<file path="src/rtl/freq_sweep_if.sv">
// Bundle of sweep configuration, control strobes and DDS-facing status
// outputs shared between the sweep controller and whoever drives it.
interface freq_sweep_if #(
  parameter int DWELL_W = 24
);
  // Sweep configuration, captured by the controller on an accepted go
  logic [31:0]        start_m;
  logic [31:0]        stop_m;
  logic [31:0]        step_m;
  logic [DWELL_W-1:0] dwell;
  logic               cont;

  // Single-cycle control requests
  logic               go;
  logic               abort;

  // Registered outputs towards the DDS stage and the host
  logic [31:0]        m;
  logic               set;
  logic               en;
  logic               busy;
  logic               done;
  logic               err;

  // Host side: drives configuration and requests, observes status
  modport master (
    output start_m, stop_m, step_m, dwell, cont, go, abort,
    input  m, set, en, busy, done, err
  );

  // Controller side: consumes configuration, produces status
  modport slave (
    input  start_m, stop_m, step_m, dwell, cont, go, abort,
    output m, set, en, busy, done, err
  );
endinterface

</file>
<file path="src/rtl/freq_sweep.sv">
// Frequency sweep controller: steps a DDS tuning word from start to stop in
// fixed increments, holding each word for a programmable number of cycles,
// either once or continuously until aborted.
module freq_sweep #(
  parameter int DWELL_W = 24
) (
  input logic        clk,
  input logic        rst,
  freq_sweep_if.slave bus
);

  typedef enum logic [1:0] {
    IDLE,
    DWELL,
    DONE
  } state_e;

  state_e             state_q, state_d;

  // Shadow copies of the configuration, frozen for the whole sweep
  logic [31:0]        startShadow_q, startShadow_d;
  logic [31:0]        stopShadow_q, stopShadow_d;
  logic [31:0]        stepShadow_q, stepShadow_d;
  logic [DWELL_W-1:0] dwellShadow_q, dwellShadow_d;
  logic               contShadow_q, contShadow_d;

  // Remaining hold cycles for the current tuning word
  logic [DWELL_W-1:0] dwellCnt_q, dwellCnt_d;

  // Registered outputs
  logic [31:0]        m_q, m_d;
  logic               set_q, set_d;
  logic               en_q, en_d;
  logic               busy_q, busy_d;
  logic               done_q, done_d;
  logic               err_q, err_d;

  // 33-bit sum so that a step carrying past 2^32 is seen as beyond stop
  // instead of wrapping back to a small tuning word.
  logic [32:0]        nextSum;
  logic               goValid;

  assign nextSum = {1'b0, m_q} + {1'b0, stepShadow_q};
  assign goValid = (bus.step_m != 32'd0) && (bus.start_m <= bus.stop_m);

  // State, shadow, counter and output registers with synchronous reset
  always_ff @(posedge clk) begin
    if (rst) begin
      state_q       <= IDLE;
      startShadow_q <= '0;
      stopShadow_q  <= '0;
      stepShadow_q  <= '0;
      dwellShadow_q <= '0;
      contShadow_q  <= 1'b0;
      dwellCnt_q    <= '0;
      m_q           <= '0;
      set_q         <= 1'b0;
      en_q          <= 1'b0;
      busy_q        <= 1'b0;
      done_q        <= 1'b0;
      err_q         <= 1'b0;
    end else begin
      state_q       <= state_d;
      startShadow_q <= startShadow_d;
      stopShadow_q  <= stopShadow_d;
      stepShadow_q  <= stepShadow_d;
      dwellShadow_q <= dwellShadow_d;
      contShadow_q  <= contShadow_d;
      dwellCnt_q    <= dwellCnt_d;
      m_q           <= m_d;
      set_q         <= set_d;
      en_q          <= en_d;
      busy_q        <= busy_d;
      done_q        <= done_d;
      err_q         <= err_d;
    end
  end

  // Next-state and next-output logic; strobes default low, levels hold
  always_comb begin
    state_d       = state_q;
    startShadow_d = startShadow_q;
    stopShadow_d  = stopShadow_q;
    stepShadow_d  = stepShadow_q;
    dwellShadow_d = dwellShadow_q;
    contShadow_d  = contShadow_q;
    dwellCnt_d    = dwellCnt_q;
    m_d           = m_q;
    set_d         = 1'b0;
    en_d          = en_q;
    busy_d        = busy_q;
    done_d        = 1'b0;
    err_d         = 1'b0;

    unique case (state_q)
      IDLE: begin
        en_d   = 1'b0;
        busy_d = 1'b0;
        // abort in the same cycle drops go silently, even an invalid one
        if (bus.go && !bus.abort) begin
          if (goValid) begin
            startShadow_d = bus.start_m;
            stopShadow_d  = bus.stop_m;
            stepShadow_d  = bus.step_m;
            dwellShadow_d = bus.dwell;
            contShadow_d  = bus.cont;
            dwellCnt_d    = bus.dwell;
            m_d           = bus.start_m;
            set_d         = 1'b1;
            en_d          = 1'b1;
            busy_d        = 1'b1;
            state_d       = DWELL;
          end else begin
            err_d = 1'b1;
          end
        end
      end

      DWELL: begin
        if (bus.abort) begin
          en_d    = 1'b0;
          busy_d  = 1'b0;
          state_d = IDLE;
        end else if (dwellCnt_q != '0) begin
          dwellCnt_d = dwellCnt_q - 1'b1;
        end else if (nextSum <= {1'b0, stopShadow_q}) begin
          m_d        = nextSum[31:0];
          set_d      = 1'b1;
          dwellCnt_d = dwellShadow_q;
        end else if (contShadow_q) begin
          m_d        = startShadow_q;
          set_d      = 1'b1;
          dwellCnt_d = dwellShadow_q;
        end else begin
          done_d  = 1'b1;
          en_d    = 1'b0;
          busy_d  = 1'b0;
          state_d = DONE;
        end
      end

      DONE: begin
        en_d    = 1'b0;
        busy_d  = 1'b0;
        state_d = IDLE;
      end

      default: begin
        en_d    = 1'b0;
        busy_d  = 1'b0;
        state_d = IDLE;
      end
    endcase
  end

  assign bus.m    = m_q;
  assign bus.set  = set_q;
  assign bus.en   = en_q;
  assign bus.busy = busy_q;
  assign bus.done = done_q;
  assign bus.err  = err_q;

endmodule

</file>
<file path="src/flat_wrapper.sv">
// flat-port wrapper written by rule: the top's interface ports become plain ports
module freq_sweep_flat 
#(
  parameter int DWELL_W = 24
)
  (clk, rst, bus_start_m, bus_stop_m, bus_step_m, bus_dwell, bus_cont, bus_go, bus_abort, bus_m, bus_set, bus_en, bus_busy, bus_done, bus_err);
  freq_sweep_if #(.DWELL_W(DWELL_W)) bus_i ();
  input logic clk;
  input logic rst;
  input wire logic [$bits(bus_i.start_m)-1:0] bus_start_m;
  input wire logic [$bits(bus_i.stop_m)-1:0] bus_stop_m;
  input wire logic [$bits(bus_i.step_m)-1:0] bus_step_m;
  input wire logic [$bits(bus_i.dwell)-1:0] bus_dwell;
  input wire logic [$bits(bus_i.cont)-1:0] bus_cont;
  input wire logic [$bits(bus_i.go)-1:0] bus_go;
  input wire logic [$bits(bus_i.abort)-1:0] bus_abort;
  output wire logic [$bits(bus_i.m)-1:0] bus_m;
  output wire logic [$bits(bus_i.set)-1:0] bus_set;
  output wire logic [$bits(bus_i.en)-1:0] bus_en;
  output wire logic [$bits(bus_i.busy)-1:0] bus_busy;
  output wire logic [$bits(bus_i.done)-1:0] bus_done;
  output wire logic [$bits(bus_i.err)-1:0] bus_err;
  assign bus_i.start_m = bus_start_m;
  assign bus_i.stop_m = bus_stop_m;
  assign bus_i.step_m = bus_step_m;
  assign bus_i.dwell = bus_dwell;
  assign bus_i.cont = bus_cont;
  assign bus_i.go = bus_go;
  assign bus_i.abort = bus_abort;
  assign bus_m = bus_i.m;
  assign bus_set = bus_i.set;
  assign bus_en = bus_i.en;
  assign bus_busy = bus_i.busy;
  assign bus_done = bus_i.done;
  assign bus_err = bus_i.err;
  freq_sweep #(.DWELL_W(DWELL_W)) u_core (.clk(clk), .rst(rst), .bus(bus_i));
endmodule
</file>
<file path="config.mk">
export PLATFORM = ihp-sg13g2
export DESIGN_NAME = freq_sweep_flat
export DESIGN_NICKNAME = d
export VERILOG_FILES = /design/src/rtl/freq_sweep_if.sv /design/src/rtl/freq_sweep.sv /design/src/flat_wrapper.sv
export SDC_FILE = /design/constraint.sdc
export NUM_CORES = 1
export LEC_CHECK = 0
export BUFFER_PORTS_ARGS = -buffer_cell sg13g2_buf_2
export CAP_MARGIN = 25
export CORE_ASPECT_RATIO = 2
export CORE_MARGIN = 20
export CORE_UTILIZATION = 45
export DETAILED_ROUTE_END_ITERATION = 12
export PLACE_DENSITY = 0.66
export RECOVER_POWER = 100
export SLEW_MARGIN = 0
export SYNTH_ARGS = -nofsm -noshare
export SYNTH_HDL_FRONTEND = slang
export SYNTH_SLANG_ARGS = --single-unit
</file>
<file path="constraint.sdc">
create_clock -name clk -period 3.4 [get_ports clk]
set_input_delay 0 -clock clk [delete_from_list [all_inputs] [get_ports clk]]
set_output_delay 0 -clock clk [all_outputs]
set_load 0.005 [all_outputs]
</file>
==> reports/qor.csv, run 1 <==
metric,value,unit
first_global_vias,14100,
worstPathRequired,3.54,ns
grt_usage,10.6,%
setup_tns,-0.522,ns
portBuffers,161,
start_util,46.0,%
hpwl,53500,um
place_area,29200,um^2
dr.pass1.iters,5,
ioPinCount,162,
path_cells,"xnor2_1, or4_1, a21oi_2, buf_1, a21oi_2, a221oi_1, buf_2, xnor2_1, buf_2, nand2_1, o21ai_1, a221oi_1, a221oi_1, buf_2, or4_1, nand4_1, buf_8, a21oi_2, a22oi_1, nand3_1, buf_1, nand3_1, buf_4, o21ai_1",
ys_top_cells_by_area,"dfrbpq_1 (33%), mux2_1 (7.5%), o21ai_1 (6.3%)",
final_util,58.9,%
cp.arrival,3.61,ns
r2r_end,u_core.bus.m[28],
vias,14800,
clkSlewWorstSetupHoldPaths,0.02,ns
dieArea,82400,um^2
std_cell_rows,90,
drc,0,
n_antenna_cell,0,
yosys.area.top_type_share,33.2,%
worstHoldStart,bus_start_m[15],
whs_endpoint,u_core.startShadow_q[15],
vias_per_cell,5.99,
hold_class,in2reg,
htreeDepth,5,
synth_seq_area_share,33.2,%
cap_violations,0,
worst_pin_slew,0.512,ns
grt_max_degree,17,
clock.fmax,288,MHz
fin_crit,3.47,ns
rsz0062_at_grt,true,
cts_buffers,49,
wl_metal2,37000,um
hold_viol,0,
fin_ws,-0.0697,ns
metal3_length,26000,um
synth_top_area_cell,dfrbpq_1,
root_buffer,buf_16,
yosysWarnings,1,
postRouteAntennaNets,0,
slew_headroom,79.6,%
clock_skew,0.00926,ns
die_h,387,um
syn_area_per_cell,14.4,um^2
drive_gt1_share,15.6,%
clockBufferDepth,3,
finalSetupViolations,19,
min_delay_path_depth,3,
place_congestion,0.533,
worstSetupPathType,reg2reg,
worstRegToRegCells,24,
pre_cts_slack,-0.312,ns
coreArea,58800,um^2
r2r_slack,-0.07,ns
critPathLaunch,u_core.stepShadow_q[7],
antenna_found_initial,0,
fin_area,34600,um^2
crit_path_top_delay_cell,or4_1,
synth_area,27000,um^2
grt_pass1_wl,99100,um
cp_top_family,compound AO/OA/AOI/OAI gates,
synth_cell_types,42,
final_nets,2587,
wl_per_cell,27.1,um
worstSetupEndpointType,register,
route.metal4.wl,3990,um
clock_latency,0.30,ns
fanout_violations,1,
worst_path_largest_cell_delay,0.24,ns
cts_tree,built,
peakVddDrop,0.00410,V
cp_max_fo,6,
slew_violations,0,
tapCellCount,0,
r2r-start,u_core.stepShadow_q[7],
period_share,102,%
cts_sinks,183,
synth-seq-cells,183,
critPathBufInv,7,
die_w,213,um
power.density,232,nW/um^2
yosys_most_used_dff,dfrbpq_1,
power.leakage,1750,nW
status,"complete, but fails checks",
synth_cells,1881,
violations,"max-fanout violations, negative setup slack",
area_growth_syn_to_layout,28.1,%
totalWireLength,67000,um
yosysMostFrequentCell,o21ai_1,
drt_iter0_drc,1174,
worstSetupStartpointType,register,
synth_common_cells,"o21ai_1 (187), dfrbpq_1 (183), and2_1 (157), nand2_1 (136), buf_1 (131)",
grt_overflow,0,
report_power, final:
| group | switching [mW] | internal, mW | total [mW] |
|---|---|---|---|
| sequential | 0.0933 | 3.09 | 3.18 |
| clock | 0.853 | 2.10 | 2.95 |
| combinational | 0.939 | 0.963 | 1.90 |
| total | 1.89 | 6.15 | 8.04 |
timing repair:
| item | 4_1_cts | 5_1_grt |
|---|---|---|
| hold endpoints to repair | 159 | 1 |
| cloned | 0 | 0 |
| gates resized for setup | 25 | 81 |
| setup buffers | 33 | 32 |
| pin swaps | 41 | 121 |
| hold buffers | 119 | 1 |
| setup endpoints to repair | 61 | 61 |
final cells by class:
cell class	instances	area, um^2
tie	183	1330
clock inverter	9	49.0
clock buffer	49	2220
sequential	183	8980
timing repair buffer	582	6390
fill	3192	24200
multi-input combinational	1398	15300
inverter	65	354
kinds of logic after synthesis:
family	synth area share [%]
xor gates and xnor gates	5.32
AOI/OAI and AO/OA	14.8
buffers and inverters	11.5
muxes	7.60
other	0.0269
and+or+nand+nor	27.6
DFF	33.2
worst max path at each step:
stage | end | slack (ns) | depth (start not counted)
2_1_floorplan | u_core.dwellCnt_q[10] | 0.38 | 25
3_3_place_gp | u_core.bus.m[16] | -0.27 | 19
3_5_place_dp | u_core.bus.m[16] | -0.31 | 19
4_1_cts | u_core.bus.m[22] | -0.01 | 26
5_1_grt | u_core.dwellCnt_q[0] | -0.27 | 22
6_report | u_core.bus.m[28] | -0.07 | 24
stage by stage:
step	total power, mW	hold WS [ns]	cells
final	8.04	0.0508	2469
after global routing	8.31	0.0353	2469
after CTS	7.88	0.000889	2437
after detailed placement	4.79	0.230	2227
after global placement	4.77	0.222	2227
after floorplan	4.35	0.127	2063
worst register-to-register path: cells and delay by family (launching register included):
family	cells	stage delay, ns
DFF	1	0.22
and+or+nand+nor	6	0.81
xor gates and xnor gates	2	0.27
AOI/OAI and AO/OA	9	1.15
buffers and inverters	7	0.85
state kept, by name, indices dropped and copies added, names as in the netlist:
register	count
u_core.bus.m	32
u_core.startShadow_q	32
u_core.stepShadow_q	32
u_core.stopShadow_q	32
u_core.dwellCnt_q	24
u_core.dwellShadow_q	24
u_core.state_q	2
u_core.bus.busy	1
u_core.bus.done	1
u_core.bus.err	1
u_core.bus.set	1
u_core.contShadow_q	1
metal layers:
| layer | vias to the layer above | track usage (%) | part of all wire [%] |
|---|---|---|---|
| Metal3 | 505 | 14.6 | 39 |
| Metal5 | - | 0 | 0.036 |
| Metal2 | 6725 | 28.9 | 55 |
| Metal4 | 4 | 0.432 | 5.9 |
| Metal1 | 7552 | - | - |
layout by cell type (no fill, tap or decap), types with 9 or more instances in the layout:
cell	instances
xnor2_1	71
buf_16	56
tiehi	183
inv_1	74
nor3_1	50
nor2_1	88
nor2b_1	28
buf_2	164
nand4_1	37
nand3_1	47
a21oi_1	96
nand3b_1	13
nor4_2	13
nor4_1	25
dlygate4sd3_1	120
nor3_2	49
and2_1	156
mux2_1	111
or3_1	11
o21ai_1	187
nor2_2	12
buf_1	257
dfrbpq_1	177
a21oi_2	35
xor2_1	28
or4_1	25
a21o_1	25
nand2b_1	51
a22oi_1	21
nand2_1	135
buf_8	29
a221oi_1	28
and3_1	9
or2_1	27
(Power assumes the default switching activity.)
==> run 2: changes to the inputs <==
clock period = 4.2 ns   (was 3.4 ns; I/O delays follow)
==> run 2 against run 1 <==
Compared with the run above: the flow finishes with violations (max-fanout violations); power shrank 23%; global-route usage decreased by 0.074 points; via count decreased by 3.4%.
==> reports/qor.csv, run 2 (synthesis results as in run 1) <==
metric,value,unit,change
postRouteAntennaNets,0,,unchanged
grt_max_degree,17,,unchanged
slew_violations,0,,unchanged
min_delay_path_depth,4,,+1
crit_path_top_delay_cell,o21ai_1,,
totalWireLength,65600,um,-2.2%
clock_skew,0.0102,ns,+0.000902 ns
antenna_found_initial,0,,unchanged
coreArea,58800,um^2,unchanged
worstRegToRegCells,21,,-13%
setup_tns,0,ns,+0.522 ns
vias_per_cell,6.16,,+2.9%
area_growth_syn_to_layout,19.8,%,
clockBufferDepth,3,,unchanged
cts_sinks,183,,unchanged
first_global_vias,13900,,-1.6%
die_w,213,um,unchanged
whs_endpoint,u_core.startShadow_q[5],,
metal3_length,25700,um,-1.4%
fin_crit,3.91,ns,+0.445 ns
final_common_cell,o21ai_1,,
status,"complete, but fails checks",,
wl_metal2,35500,um,-4.1%
drc,0,,unchanged
cp.arrival,4.06,ns,+0.45 ns
critPathBufInv,4,,-3
r2r_slack,0.29,ns,+0.36 ns
std_cell_rows,90,,unchanged
power,6.20,mW,-23%
worstPathRequired,4.35,ns,+0.81 ns
route.metal4.wl,4440,um,+11%
vias,14300,,-3.4%
fin_hold_ws,0.0710,ns,+0.0202 ns
place_congestion,0.531,,-0.30%
clock_latency,0.30,ns,about the same
final_nets,2435,,-5.9%
wl_per_cell,28.3,um,+4.2%
cp_max_fo,7,,+1
ioPinCount,162,,unchanged
n_antenna_cell,0,,unchanged
drt_iter0_drc,937,,-20%
fanout_violations,1,,unchanged
worstHoldStart,bus_start_m[5],,
worstSetupPathType,reg2reg,,
grt_usage,10.5,%,-0.074 points
clkSlewWorstSetupHoldPaths,0.02,ns,about the same
cp_top_family,simple AND/OR/NAND/NOR gates,,
regArea,8960,um^2,-0.12%
layout_common_cells,"o21ai_1 (187), dfrbpq_1 (183), tiehi (183)",,
start_util,46.0,%,unchanged
finalSetupViolations,0,,-19
r2r-start,u_core.bus.m[3],,
drive_gt1_share,10.9,%,-4.7 points
final_util,55.1,%,-3.8 points
clock.fmax,255,MHz,-11%
rsz0062_at_grt,false,,
root_buffer,buf_16,,
fillers,3343,,+4.7%
hold_viol,0,,unchanged
portBuffers,161,,unchanged
grt_overflow,0,,unchanged
path_cells,"or2_1, o21ai_1, a221oi_1, buf_1, buf_1, a21oi_1, xor2_1, nor2_1, nor4_1, nand4_1, nor4_1, nand4_1, or4_1, or3_2, nand3_1, o21ai_1, buf_1, nand2_2, buf_1, mux2_1, a221oi_1",,
r2r_end,u_core.bus.m[26],,
hpwl,52600,um,-1.7%
die_h,387,um,unchanged
dieArea,82400,um^2,unchanged
htreeDepth,5,,unchanged
violations,max-fanout violations,,
cap_violations,0,,unchanged
worstSetupStartpointType,register,,
tapCellCount,0,,unchanged
grt_pass1_wl,98300,um,-0.79%
power.density,191,nW/um^2,-18%
ctsResizeCount,0,,-100%
worst_pin_slew,0.589,ns,+0.0777 ns
worstSetupEndpointType,register,,
power.leakage,1850,nW,+5.5%
worst_path_largest_cell_delay,0.36,ns,+0.12 ns
multi_input_comb_area,14900,um^2,-2.5%
cp_common_cell,buf_1,,
hold_class,in2reg,,
slew_headroom,76.5,%,-3.1 points
dr.pass1.iters,5,,unchanged
peakVddDrop,0.00360,V,-12%
cts_buffers,49,,unchanged
cts_tree,built,,
period_share,93.2,%,-8.8 points
-- run 2: cell types whose count changed in the layout (fill, tap and decap cells not counted), sizes merged --
cell | previous run | this run
buf | 511 | 359
-- run 2: routing by layer --
metal | GRT usage, % | vias up | share of wire, %
Metal5 | 0 | - | 0.0061
Metal4 | 0.864 | 2 | 6.8
Metal3 | 14.6 | 547 | 39
Metal2 | 28.1 | 6483 | 54
Metal1 | - | 7244 | -
-- run 2: stage by stage --
| step | cells | cell area, um^2 | worst slack (ns) |
|---|---|---|---|
| 4_1_cts | 2311 | 32500 | 0.159 |
| 5_1_grt | 2317 | 32400 | 0.0161 |
| 6_report | 2317 | 32400 | 0.285 |
| 2_1_floorplan | 2063 | 28300 | 1.18 |
| 3_3_place_gp | 2133 | 28200 | 0.294 |
| 3_5_place_dp | 2133 | 28200 | 0.172 |
-- run 2: worst max path at each step --
| stage | startpoint | to | slack, ns | depth (start not counted) |
|---|---|---|---|---|
| final | u_core.bus.m[3] | u_core.bus.m[26] | 0.29 | 21 |
| after floorplan | u_core.bus.m[12] | u_core.dwellCnt_q[10] | 1.18 | 25 |
| after detailed placement | u_core.bus.m[4] | u_core.bus.m[22] | 0.17 | 18 |
| after CTS | u_core.bus.m[4] | u_core.bus.m[22] | 0.16 | 18 |
| after global placement | u_core.bus.m[4] | u_core.bus.m[23] | 0.29 | 19 |
| after global routing | u_core.bus.m[3] | u_core.bus.m[26] | 0.02 | 21 |
-- run 2: area by class of cell --
| class | count | share of cell area (%) |
|---|---|---|
| Clock inverter | 9 | 0.151 |
| Sequential cell | 183 | 27.7 |
| Inverter | 65 | 1.09 |
| Multi-Input combinational cell | 1398 | 46.1 |
| Clock buffer | 49 | 6.86 |
| Timing Repair Buffer | 430 | 14.0 |
| Tie cell | 183 | 4.10 |
-- run 2: worst min-delay path, stage by stage --
cell and delay, ns:
buf_2 0.06, inv_1 0.11, o21ai_1 0.09, and2_1 0.07
-- run 2: report_power, final --
part | switching [mW] | total (mW) | internal, mW
registers | 0.0814 | 2.58 | 2.50
logic | 0.678 | 1.23 | 0.551
clock network | 0.690 | 2.39 | 1.70
-- run 2: what timing repair did --
action,4_1_cts,5_1_grt
endpoints found under the hold margin,161,0
setup buffers,0,6
hold buffers,120,0
endpoints found under the setup margin,0,50
==> run 3: changes to the inputs <==
REMOVE_ABC_BUFFERS = 1   (was default)
==> run 3 against run 2 <==
Compared with the run above: the flow still finishes with violations (max-fanout violations); worst hold slack lost 0.024 ns; clock power is essentially flat; register-to-register slack improved by 0.04 ns; cell count is the same; critical endpoint is now u_core.bus.m[17]; via count rose by 1.3%; combinational power hardly changed; sequential share of layout area is essentially flat.
==> reports/qor.csv, run 3 (synthesis results as in run 1) <==
metric,value,unit,change
status,"complete, but fails checks",,
violations,max-fanout violations,,
postRouteAntennaNets,0,,unchanged
multi_input_comb_area,14900,um^2,+0.16%
area_growth_syn_to_layout,19.7,%,about the same
drt_iter0_drc,1121,,+20%
grt_max_degree,17,,unchanged
clkSlewWorstSetupHoldPaths,0.02,ns,about the same
critPathBufInv,2,,-2
power.leakage,1840,nW,-0.35%
clock_skew,0.0108,ns,+0.000641 ns
fin_area,32400,um^2,about the same
worst_pin_slew,0.490,ns,-0.0988 ns
hpwl,53900,um,+2.5%
clock.fmax,258,MHz,+1.1%
power.density,192,nW/um^2,+0.14%
coreArea,58800,um^2,unchanged
grt_usage,10.7,%,+0.15 points
drc,0,,unchanged
hold_class,in2reg,,
final_cells,2317,,unchanged
htreeDepth,5,,unchanged
die_w,213,um,unchanged
dieArea,82400,um^2,unchanged
fanout_violations,1,,unchanged
cts_sinks,183,,unchanged
grt_pass1_wl,99400,um,+1.1%
worst_path_largest_cell_delay,0.28,ns,-0.08 ns
clock_latency,0.30,ns,about the same
fillers,3373,,+0.90%
wl_per_cell,28.8,um,+1.7%
portBuffers,161,,unchanged
cp.arrival,4.04,ns,-0.02 ns
start_util,46.0,%,unchanged
ioPinCount,162,,unchanged
final_nets,2435,,unchanged
cap_violations,0,,unchanged
slew_headroom,80.4,%,+3.9 points
worstSetupStartpointType,register,,
fin_crit,3.87,ns,-0.0426 ns
finalSetupViolations,0,,unchanged
n_antenna_cell,0,,unchanged
regArea,8960,um^2,unchanged
peakVddDrop,0.00433,V,+20%
place_area,28200,um^2,about the same
grt_overflow,0,,unchanged
power,6.20,mW,about the same
cp_top_family,compound AO/OA/AOI/OAI gates,,
dr.pass1.iters,5,,unchanged
worstSetupPathType,reg2reg,,
first_global_vias,13800,,-0.28%
cts_buffers,49,,unchanged
tapCellCount,0,,unchanged
worstSetupEndpointType,register,,
vias,14500,,+1.3%
final_util,55.0,%,about the same
place_congestion,0.517,,-2.6%
die_h,387,um,unchanged
vias_per_cell,6.24,,+1.3%
totalWireLength,66700,um,+1.7%
std_cell_rows,90,,unchanged
pre_cts_slack,0.257,ns,+0.0851 ns
cts_tree,built,,
fin_ws,0.328,ns,+0.0426 ns
cp_max_fo,8,,+1
rsz0062_at_grt,false,,
slew_violations,0,,unchanged
hold_viol,0,,unchanged
final_common_cell,o21ai_1,,
clockBufferDepth,3,,unchanged
drive_gt1_share,11.0,%,+0.043 points
period_share,92.2,%,-1.0 points
path_cells,"xnor2_1, or4_1, a21oi_2, a21oi_2, a221oi_1, xnor2_1, nor2_2, nor4_2, o21ai_1, a221oi_1, or4_1, nand4_1, a21o_1, a21oi_2, buf_4, buf_1, or4_1, nand4_1, a21oi_1",,
worstPathRequired,4.37,ns,+0.02 ns
antenna_found_initial,0,,unchanged
crit_path_top_delay_cell,or4_1,,
root_buffer,buf_16,,
layout_common_cells,"o21ai_1 (187), dfrbpq_1 (183), tiehi (183)",,
placed_cells,2135,,+0.094%
run 3: changes by cell type in the layout (fill, tap and decap cells not counted):
| cell | delta |
|---|---|
| nor4_2 | +1 |
| a21oi_1 | -3 |
| dlygate4sd3_1 | -2 |
| a21oi_2 | +3 |
| nor4_1 | -1 |
| buf_8 | -2 |
| nand2_1 | +1 |
| buf_1 | +4 |
| nand2_2 | -1 |
run 3: worst paths after layout:
check	startpoint	to	slack [ns]	cells past startpoint
max	u_core.bus.m[7]	u_core.bus.m[17]	0.33	19
min	bus_start_m[14]	u_core.startShadow_q[14]	0.05	3
max reg2reg	u_core.bus.m[7]	u_core.bus.m[17]	0.33	19
min reg2reg	u_core.dwellCnt_q[11]	u_core.dwellCnt_q[11]	0.30	2
run 3: final cells by class:
class | instances | area share (%)
clock buffer | 49 | 6.87
multi-input combinational | 1398 | 46.2
sequential | 183 | 27.7
clock inverter | 9 | 0.151
inverter | 65 | 1.09
tie | 183 | 4.10
timing repair buffer | 430 | 13.9
run 3: report_power, final:
part / internal (mW) / switching, mW
Sequential: 2.50 / 0.0824
Combinational: 0.546 / 0.681
Clock: 1.70 / 0.694
run 3: timing repair:
action / in CTS / in global routing
hold buffers: 118 / 0
setup buffers: 0 / 6
hold endpoints to repair: 160 / 0
endpoints found under the setup margin: 0 / 53
gates resized for setup: 0 / 1
run 3: stage by stage:
step / hold WS, ns / setup TNS (ns)
4_1_cts: 0.0149 / 0
5_1_grt: 0.0102 / 0
3_3_place_gp: 0.223 / 0
2_1_floorplan: 0.0499 / -136.25
3_5_place_dp: 0.224 / 0
6_report: 0.0471 / 0
run 3: layer usage:
metal | wire, um | vias to the layer above | track usage (%) | part of all wire [%]
Metal1 | - | 7236 | - | -
Metal2 | 36100 | 6553 | 29.4 | 54
Metal3 | 25000 | 664 | 14.1 | 37
Metal4 | 5560 | 6 | 0.923 | 8.3
Metal5 | 58 | - | 0 | 0.087
run 3: worst reg2reg max path, stage delays in order, from the launching register on:
cell      delay (ns)
dfrbpq_1        0.25
xnor2_1         0.22
or4_1           0.28
a21oi_2         0.23
a21oi_2         0.15
a221oi_1        0.27
xnor2_1         0.27
nor2_2          0.10
nor4_2          0.18
o21ai_1         0.12
a221oi_1        0.25
or4_1           0.15
nand4_1         0.27
a21o_1          0.19
a21oi_2         0.18
buf_4           0.19
buf_1           0.13
or4_1           0.12
nand4_1         0.11
a21oi_1         0.09
